File: config.mk
export PLATFORM = asap7
export DESIGN_NAME = alsu_logic_issue_stage
export DESIGN_NICKNAME = d
export VERILOG_FILES = /design/src/rtl/alsu_pkg.sv /design/src/rtl/alsu_cmd_fifo.sv /design/src/rtl/alsu_logic_issue_stage.sv
export SDC_FILE = /design/constraint.sdc
export NUM_CORES = 1
export LEC_CHECK = 0
export ABC_AREA = 0
export BUFFER_PORTS_ARGS = -buffer_cell BUFx2_ASAP7_75t_R
export CELL_PAD_IN_SITES_DETAIL_PLACEMENT = 0
export CELL_PAD_IN_SITES_GLOBAL_PLACEMENT = 2
export CORE_MARGIN = 3
export CORE_UTILIZATION = 38
export CORNER = BC
export DETAILED_ROUTE_END_ITERATION = 7
export PLACE_DENSITY = 0.92
export REMOVE_ABC_BUFFERS = 1
export SYNTH_ARGS = -nofsm -noshare
export SYNTH_HDL_FRONTEND = slang
export SYNTH_SLANG_ARGS = --single-unit
File: constraint.sdc
# times in ps, capacitances in fF
create_clock -name clk -period 226 [get_ports clk]
set_clock_uncertainty 10 [all_clocks]
set_input_delay 33.9 -clock clk [delete_from_list [all_inputs] [get_ports clk]]
set_output_delay 33.9 -clock clk [all_outputs]
set_load 1 [all_outputs]
File: src/rtl/alsu_pkg.sv
// Shared ALSU definitions: datapath widths, select-group encodings and the
// command entry carried by the issue stage FIFO.
package alsu_pkg;

  localparam int unsigned DATA_W = 4;
  localparam int unsigned SEL_W  = 5;

  // sel[4:3] group encodings
  localparam logic [1:0] GRP_LOGIC         = 2'b00;
  localparam logic [1:0] GRP_NAND_NOR      = 2'b01;
  localparam logic [1:0] GRP_BYPASS_EQ_SLT = 2'b10;
  localparam logic [1:0] GRP_SHIFT_ROTATE  = 2'b11;

  typedef struct packed {
    logic [SEL_W-1:0]  sel;
    logic [DATA_W-1:0] b;
    logic [DATA_W-1:0] a;
  } cmd_t;

  typedef struct packed {
    logic chain;
    cmd_t cmd;
  } chain_cmd_t;

  localparam int unsigned CMD_W       = $bits(cmd_t);
  localparam int unsigned CHAIN_CMD_W = $bits(chain_cmd_t);

  function automatic logic is_zero(input logic [DATA_W-1:0] d);
    return d == '0;
  endfunction

endpackage

File: src/rtl/alsu_cmd_fifo.sv
// Circular command FIFO with occupancy count; pushes are refused when full
// even if a pop happens in the same cycle, pops are refused when empty.
module alsu_cmd_fifo #(
  parameter int unsigned DEPTH = 4,
  parameter int unsigned W     = 13,
  parameter int unsigned CNT_W = $clog2(DEPTH) + 1
) (
  input  logic             clk,
  input  logic             rst_n,
  input  logic             push_i,
  input  logic [W-1:0]     wdata_i,
  input  logic             pop_i,
  output logic [W-1:0]     rdata_o,
  output logic             full_o,
  output logic             empty_o,
  output logic [CNT_W-1:0] count_o
);

  localparam int unsigned PTR_W = $clog2(DEPTH);

  logic [W-1:0]     mem_q [DEPTH];
  logic [PTR_W-1:0] wr_ptr_q, rd_ptr_q;
  logic [CNT_W-1:0] count_q, count_d;
  logic             push_ok, pop_ok;

  assign full_o  = (count_q == CNT_W'(DEPTH));
  assign empty_o = (count_q == '0);
  assign push_ok = push_i && !full_o;
  assign pop_ok  = pop_i && !empty_o;
  assign rdata_o = mem_q[rd_ptr_q];
  assign count_o = count_q;

  always_comb begin
    count_d = count_q;
    if (push_ok && !pop_ok) begin
      count_d = count_q + CNT_W'(1);
    end else if (!push_ok && pop_ok) begin
      count_d = count_q - CNT_W'(1);
    end
  end

  // Pointers wrap naturally because DEPTH is a power of two
  always_ff @(posedge clk) begin
    if (!rst_n) begin
      wr_ptr_q <= '0;
      rd_ptr_q <= '0;
      count_q  <= '0;
    end else begin
      if (push_ok) wr_ptr_q <= wr_ptr_q + PTR_W'(1);
      if (pop_ok)  rd_ptr_q <= rd_ptr_q + PTR_W'(1);
      count_q <= count_d;
    end
  end

  always_ff @(posedge clk) begin
    if (push_ok) mem_q[wr_ptr_q] <= wdata_i;
  end

endmodule

File: src/rtl/alsu_logic_issue_stage.sv
// Issue/retire stage in front of the ALSU logic unit: FIFO-buffered requests,
// head presented to the unit, result captured behind a valid/ready port.
// Optional feature macro: ALSU_CHAIN_EN (head A replaced by last captured result).
module alsu_logic_issue_stage
  import alsu_pkg::*;
#(
  parameter int unsigned DEPTH = 4,
  parameter int unsigned CNT_W = $clog2(DEPTH) + 1
) (
  input  logic             clk,
  input  logic             rst_n,
  input  logic             in_valid,
  output logic             in_ready,
  input  logic [3:0]       in_a,
  input  logic [3:0]       in_b,
  input  logic [4:0]       in_sel,
  input  logic             in_chain,
  output logic [3:0]       lu_a,
  output logic [3:0]       lu_b,
  output logic [4:0]       lu_sel,
  input  logic [3:0]       lu_out,
  output logic             out_valid,
  input  logic             out_ready,
  output logic [3:0]       out_data,
  output logic [4:0]       out_sel,
  output logic             out_zero,
  output logic [CNT_W-1:0] fifo_count
);

`ifdef ALSU_CHAIN_EN
  localparam int unsigned ENT_W = CHAIN_CMD_W;
`else
  localparam int unsigned ENT_W = CMD_W;
`endif

  logic [ENT_W-1:0]  wdata, rdata;
  cmd_t              head_cmd;
  logic              full, empty, push, pop;
  logic              out_valid_q, out_valid_d;
  logic [DATA_W-1:0] out_data_q, out_data_d;
  logic [SEL_W-1:0]  out_sel_q, out_sel_d;
  logic              out_zero_q, out_zero_d;

`ifdef ALSU_CHAIN_EN
  logic head_chain;
  assign wdata      = {in_chain, in_sel, in_b, in_a};
  assign head_chain = rdata[ENT_W-1];
  assign head_cmd   = rdata[CMD_W-1:0];
`else
  logic unused_chain;
  assign unused_chain = in_chain;
  assign wdata        = {in_sel, in_b, in_a};
  assign head_cmd     = rdata;
`endif

  assign in_ready = !full;
  assign push     = in_valid && !full;
  assign pop      = !empty && (!out_valid_q || out_ready);

  alsu_cmd_fifo #(
    .DEPTH (DEPTH),
    .W     (ENT_W),
    .CNT_W (CNT_W)
  ) u_fifo (
    .clk     (clk),
    .rst_n   (rst_n),
    .push_i  (push),
    .wdata_i (wdata),
    .pop_i   (pop),
    .rdata_o (rdata),
    .full_o  (full),
    .empty_o (empty),
    .count_o (fifo_count)
  );

  // Head presentation; a chained head takes A from the previously captured result
  always_comb begin
    lu_a   = '0;
    lu_b   = '0;
    lu_sel = '0;
    if (!empty) begin
      lu_a   = head_cmd.a;
      lu_b   = head_cmd.b;
      lu_sel = head_cmd.sel;
`ifdef ALSU_CHAIN_EN
      if (head_chain) lu_a = out_data_q;
`endif
    end
  end

  always_comb begin
    out_valid_d = out_valid_q;
    out_data_d  = out_data_q;
    out_sel_d   = out_sel_q;
    out_zero_d  = out_zero_q;
    if (pop) begin
      out_valid_d = 1'b1;
      out_data_d  = lu_out;
      out_sel_d   = lu_sel;
      out_zero_d  = is_zero(lu_out);
    end else if (out_valid_q && out_ready) begin
      out_valid_d = 1'b0;
    end
  end

  always_ff @(posedge clk) begin
    if (!rst_n) begin
      out_valid_q <= 1'b0;
      out_data_q  <= '0;
      out_sel_q   <= '0;
      out_zero_q  <= 1'b0;
    end else begin
      out_valid_q <= out_valid_d;
      out_data_q  <= out_data_d;
      out_sel_q   <= out_sel_d;
      out_zero_q  <= out_zero_d;
    end
  end

  assign out_valid = out_valid_q;
  assign out_data  = out_data_q;
  assign out_sel   = out_sel_q;
  assign out_zero  = out_zero_q;

endmodule

# After elaboration in Yosys (flattened, before gate mapping)
# Memories as Yosys holds them, arrays and structs flattened. A register that Yosys moved wholly into a read port is not among the register bits.
# Index checks and enable logic that the tools add are counted.
[word_totals]
mem_bits_ro = 0
memories = 1
latchBits = 0
ramBits = 52
inputBits = 22
elab_cells = 41
ff_bits = 18
output_inout_bits = 28
[classes]
n_div = 0
add_sub_neg = 4
bitwise = 0
n_reduce_logical = 17
mux = 11
order_cmp = 0
n_shift = 0
multipliers = 0
n_eq_ne = 1
[memory_table]
columns = ["name", "depth", "word_bits", "read_ports", "rd_ports_with_merged_regs", "wr", "line", "source"]
rows = [
  ["u_fifo.mem_q", 4, 13, 1, 1, 1, "alsu_cmd_fifo.sv:21", "logic [W-1:0] mem_q [DEPTH];"],
]
[ops]
columns = ["cell", "n"]
rows = [
  ["$mux W4", 2],
  ["$logic_and A1 B1 Y1", 7],
  ["$mux W3", 2],
  ["$logic_not A1 Y1", 5],
  ["$mux W5", 1],
  ["$add A2 B1 Y2 const B", 2],
  ["$logic_not A4 Y1", 1],
  ["$mux W1", 4],
  ["$mux W2", 2],
  ["$reduce_bool A2 Y1", 2],
  ["$add A3 B1 Y3 const B", 1],
  ["$eq A3 B3 Y1 const B", 1],
  ["$logic_not A3 Y1", 1],
  ["$sub A3 B1 Y3 const B", 1],
  ["$logic_or A1 B1 Y1", 1],
]

# Depth between registers and ports, before layout
[depth]
ltp_word = 8
mapped_depth = 7
mapped_depth_nobuf = 4

# Hierarchy
# Synthesis repeated with hierarchy kept, for this count alone.
[hier_totals]
cells_unflattened = 414
area_unflattened_um2 = 51.147
[modules_own_cells]
columns = ["mod", "area_each_um2", "cells_each", "seq_area_each_um2", "n_inst"]
rows = [
  ["alsu_cmd_fifo", 42.457, 339, 17.788, 1],
  ["alsu_logic_issue_stage", 8.690, 75, 3.208, 1],
]

# Least setup slack after synthesis
# Ideal clock, no wire load.
[synth_timing]
path_kind = "reg2out"
start = "register with a tool-made name"
end = "output port lu_a[0]"
setup_slack_ps = 43.0
required_ps = 182.1
stages_incl_launch_ff = 7
n_path_buf = 3
arrival_ps = 139.1
cell_sequence = "DFFHQNx1 -> BUFx3 -> BUFx6f -> BUFx4f -> NAND2x1 -> OA211x2 -> OA21x2"
[synth_lines]
columns = ["item", "line", "source"]
rows = [
  ["end, declared", "alsu_logic_issue_stage.sv:18", "output logic [3:0] lu_a,"],
]

==> summary.md <==
| Metric | Value |
|---|---|
| Core area | `126 sq um` |
| H-tree Lvls | `3` |
| Number of instances in the placed design | `504` |
| Crit path largest cell delay | `47 ps` |
| Worst-Margin Slew | `94.9 ps` |
| Startpoint types | `flip-flop` |
| Reg2Reg Depth | `6` |
| Setup slack after placement | `25.5 ps` |
| Most frequent cells in the layout | `68 x DFFHQNx1, 63 x BUFx2, 58 x INVx1` |
| Period Utilization, post-route | `104%` |
| Diode count | `0` |
| YS warnings | `1` |
| I/O pin cnt | `50` |
| Die area | `304 sq um` |
| Largest net degree at the start of global routing | `27` |
| Crit path max fanout | `13` |
| Post-Syn Area | `49.7 sq um` |
| Leakage power | `37.2 nW` |
| Vias in the first global route | `3,142` |
| Most common cell after layout, fill and taps aside | `DFFHQNx1` |
| Outcome | `complete, but fails checks` |
| Die W | `17.4 um` |
| Via/cell ratio | `6.30` |
| Endpoint class of the critical path | `output pin` |
| # clock sinks | `72` |
| Tot GR Track Use | `4.27%` |
| Root Buffer | `BUFx4` |
| Clock Tree Buf Depth | `2` |
| Crit path depth | `5` |
| Failing checks | `negative setup slack` |
| FMAX | `4.25 GHz` |
| WP data required | `182 ps` |
| Slowest-stage cell, CP | `DFFHQNx2` |
| RSZ-0062 raised after global routing | `true` |
| Worst-skew pair later-pin latency | `48 ps` |
| Clk slew on worst S/H paths | `18 ps` |
| CTS Buf Count | `9` |
| Post-Syn Area per Cell | `0.126 sq um` |
| First-pass GRT wire length | `1.62 mm` |
| Dominant cell type by area after synthesis | `DFFHQNx1` |
| Max-slew violation count | `0` |
| Final setup TNS | `-109 ps` |
| Layout Utilization | `45.9%` |
| Row Count | `41` |
| Power per cell area | `27,400 nW/um^2` |
| Bufs and invs on worst path | `3` |
| Synth Register Bits | `72` |
| Max IR drop VDD | `0.00637 V` |
| PortBufs | `48` |
| Critical path type | `reg2out` |
| Number of remaining DRC errors | `0` |
| Slew margin rel. | `70.4%` |
| Class of the worst hold path | `in2reg` |
| Flop-to-flop setup slack | `32 ps` |
| Overall power | `1.59 mW` |
| Die Ht | `17.4 um` |
| Half-perimeter wire length after placement | `680 um` |
| Share of cells above drive strength 1 | `39.5%` |
| Post-synth top area share | `42.2%` |
| Area added between synthesis and finish | `16.5%` |
| Critical path cell sequence | `BUFx6f, BUFx4f, OA211x2, OA21x2, BUFx2` |
| Netlist cell types | `26` |
| Final GP Congestion | `0.507` |
| Synth area leaders | `DFFHQNx1 42%, OA211x2 8.0%, NAND2x1 7.0%` |
| Vias | `3,431` |
| Routed len/inst | `1.96 um` |
| Hold path depth | `3` |
| CTS tree | `done` |
| First drt pass iteration count | `4` |
| Final worst setup slack | `-9.23 ps` |
| Gr ovfl total | `0` |
| Layout Cells excl Fill | `545` |
| Hold Violations, Final | `0` |
| Nets | `480` |
| CP top delay family | `buffers and inverters` |
| Final ANT Viol Nets | `0` |
| Synth Instances | `396` |
| Tmin final | `235 ps` |
| DR iter-0 viols | `59` |
| Critical Path AT | `191 ps` |
| Initial core utilization | `39.4%` |
| Seq/Total Area, Yosys | `42.2%` |
| Max Cap Violations | `0` |
| Final Setup Violations | `13` |
| Total wire length | `1.07 mm` |
[layer usage]
layer / vias to the layer above / GRT usage (%) / wire, um
M1: 1421 / - / -
M2: 1831 / 9.43 / 450
M3: 153 / 7.75 / 462
M4: 26 / 2.59 / 119
M5: 0 / 1.14 / 33
M6: 0 / 0 / 0
M7: - / 0 / 0
[metrics by stage]
step	area, sq um	hold WS [ps]
floorplan	46.3	23.4
global placement	52.9	34.6
detailed placement	52.9	34.5
CTS	57.8	3.19
global route	57.9	1.29
finish	57.9	3.80
[kinds of logic (layout without fill, tap and decap cells)]
group | Yosys count | in the layout | share of synthesized area [%]
and+or+nand+nor | 126 | 126 | 22.7
xor gates and xnor gates | 2 | 2 | 0.645
DFF | 72 | 72 | 42.2
AOI/OAI and AO/OA | 108 | 108 | 22.3
buffers and inverters | 88 | 155 | 12.1
[power breakdown]
| part | internal [mW] | switching (mW) | total, mW |
|---|---|---|---|
| sequential | 0.666 | 0.0705 | 0.736 |
| combinational | 0.234 | 0.178 | 0.412 |
| clock | 0.263 | 0.178 | 0.440 |
[tightest hold or removal path: cells and delay by family]
family                 cells  cell delay [ps]
AOI/OAI and AO/OA          1               15
buffers and inverters      2               25
[worst paths after layout]
path,from,endpoint
hold reg to reg,u_fifo.mem_q[2][10],u_fifo.mem_q[2][10]
hold / removal,in_a[2],u_fifo.mem_q[3][2]
setup reg to reg,u_fifo.count_o[0],out_zero
setup / recovery,flip-flop,lu_a[0]
[synth_stat cells]
master and n:
AO21x1 35, BUFx4f 1, AO21x2 18, OA21x2 16
AND2x2 3, OAI21x1 2, AND3x1 35, OR4x1 1
OR2x2 4, OA211x2 34, NAND2x1 40, NOR2x1 28
BUFx3 7, DFFHQNx1 72, OR2x6 1, BUFx2 8
XOR2x2 2, BUFx6f 11, BUFx12f 2, NAND2x2 2
AND4x1 1, AOI21x1 3, OR5x1 1, AND3x2 1
INVx1 59, OR3x1 9
[state kept, by name, indices dropped and copies added (netlist names), named ones only]
signal,count
u_fifo.mem_q,52
out_sel,5
out_data,4
u_fifo.count_o,3
u_fifo.rd_ptr_q,2
u_fifo.wr_ptr_q,2
out_valid,1
out_zero,1
[layout make-up]
class | instances | area (sq um)
Clock buffer | 14 | 2.22
Tap cell | 82 | 2.39
Clock inverter | 2 | 0.146
Inverter | 59 | 2.60
Timing Repair Buffer | 80 | 6.68
Fill cell | 696 | 68.2
Multi-Input combinational cell | 236 | 22.8
Sequential cell | 72 | 21.1
[timing repair]
item	CTS	global route
gates resized for setup	23	2
hold endpoints to repair	35	0
endpoints found under the setup margin	13	13
setup buffers	3	0
hold buffers	18	0
gates cloned	4	0
pin swaps	1	2
Note: power is estimated with default switching activity, not from simulation.
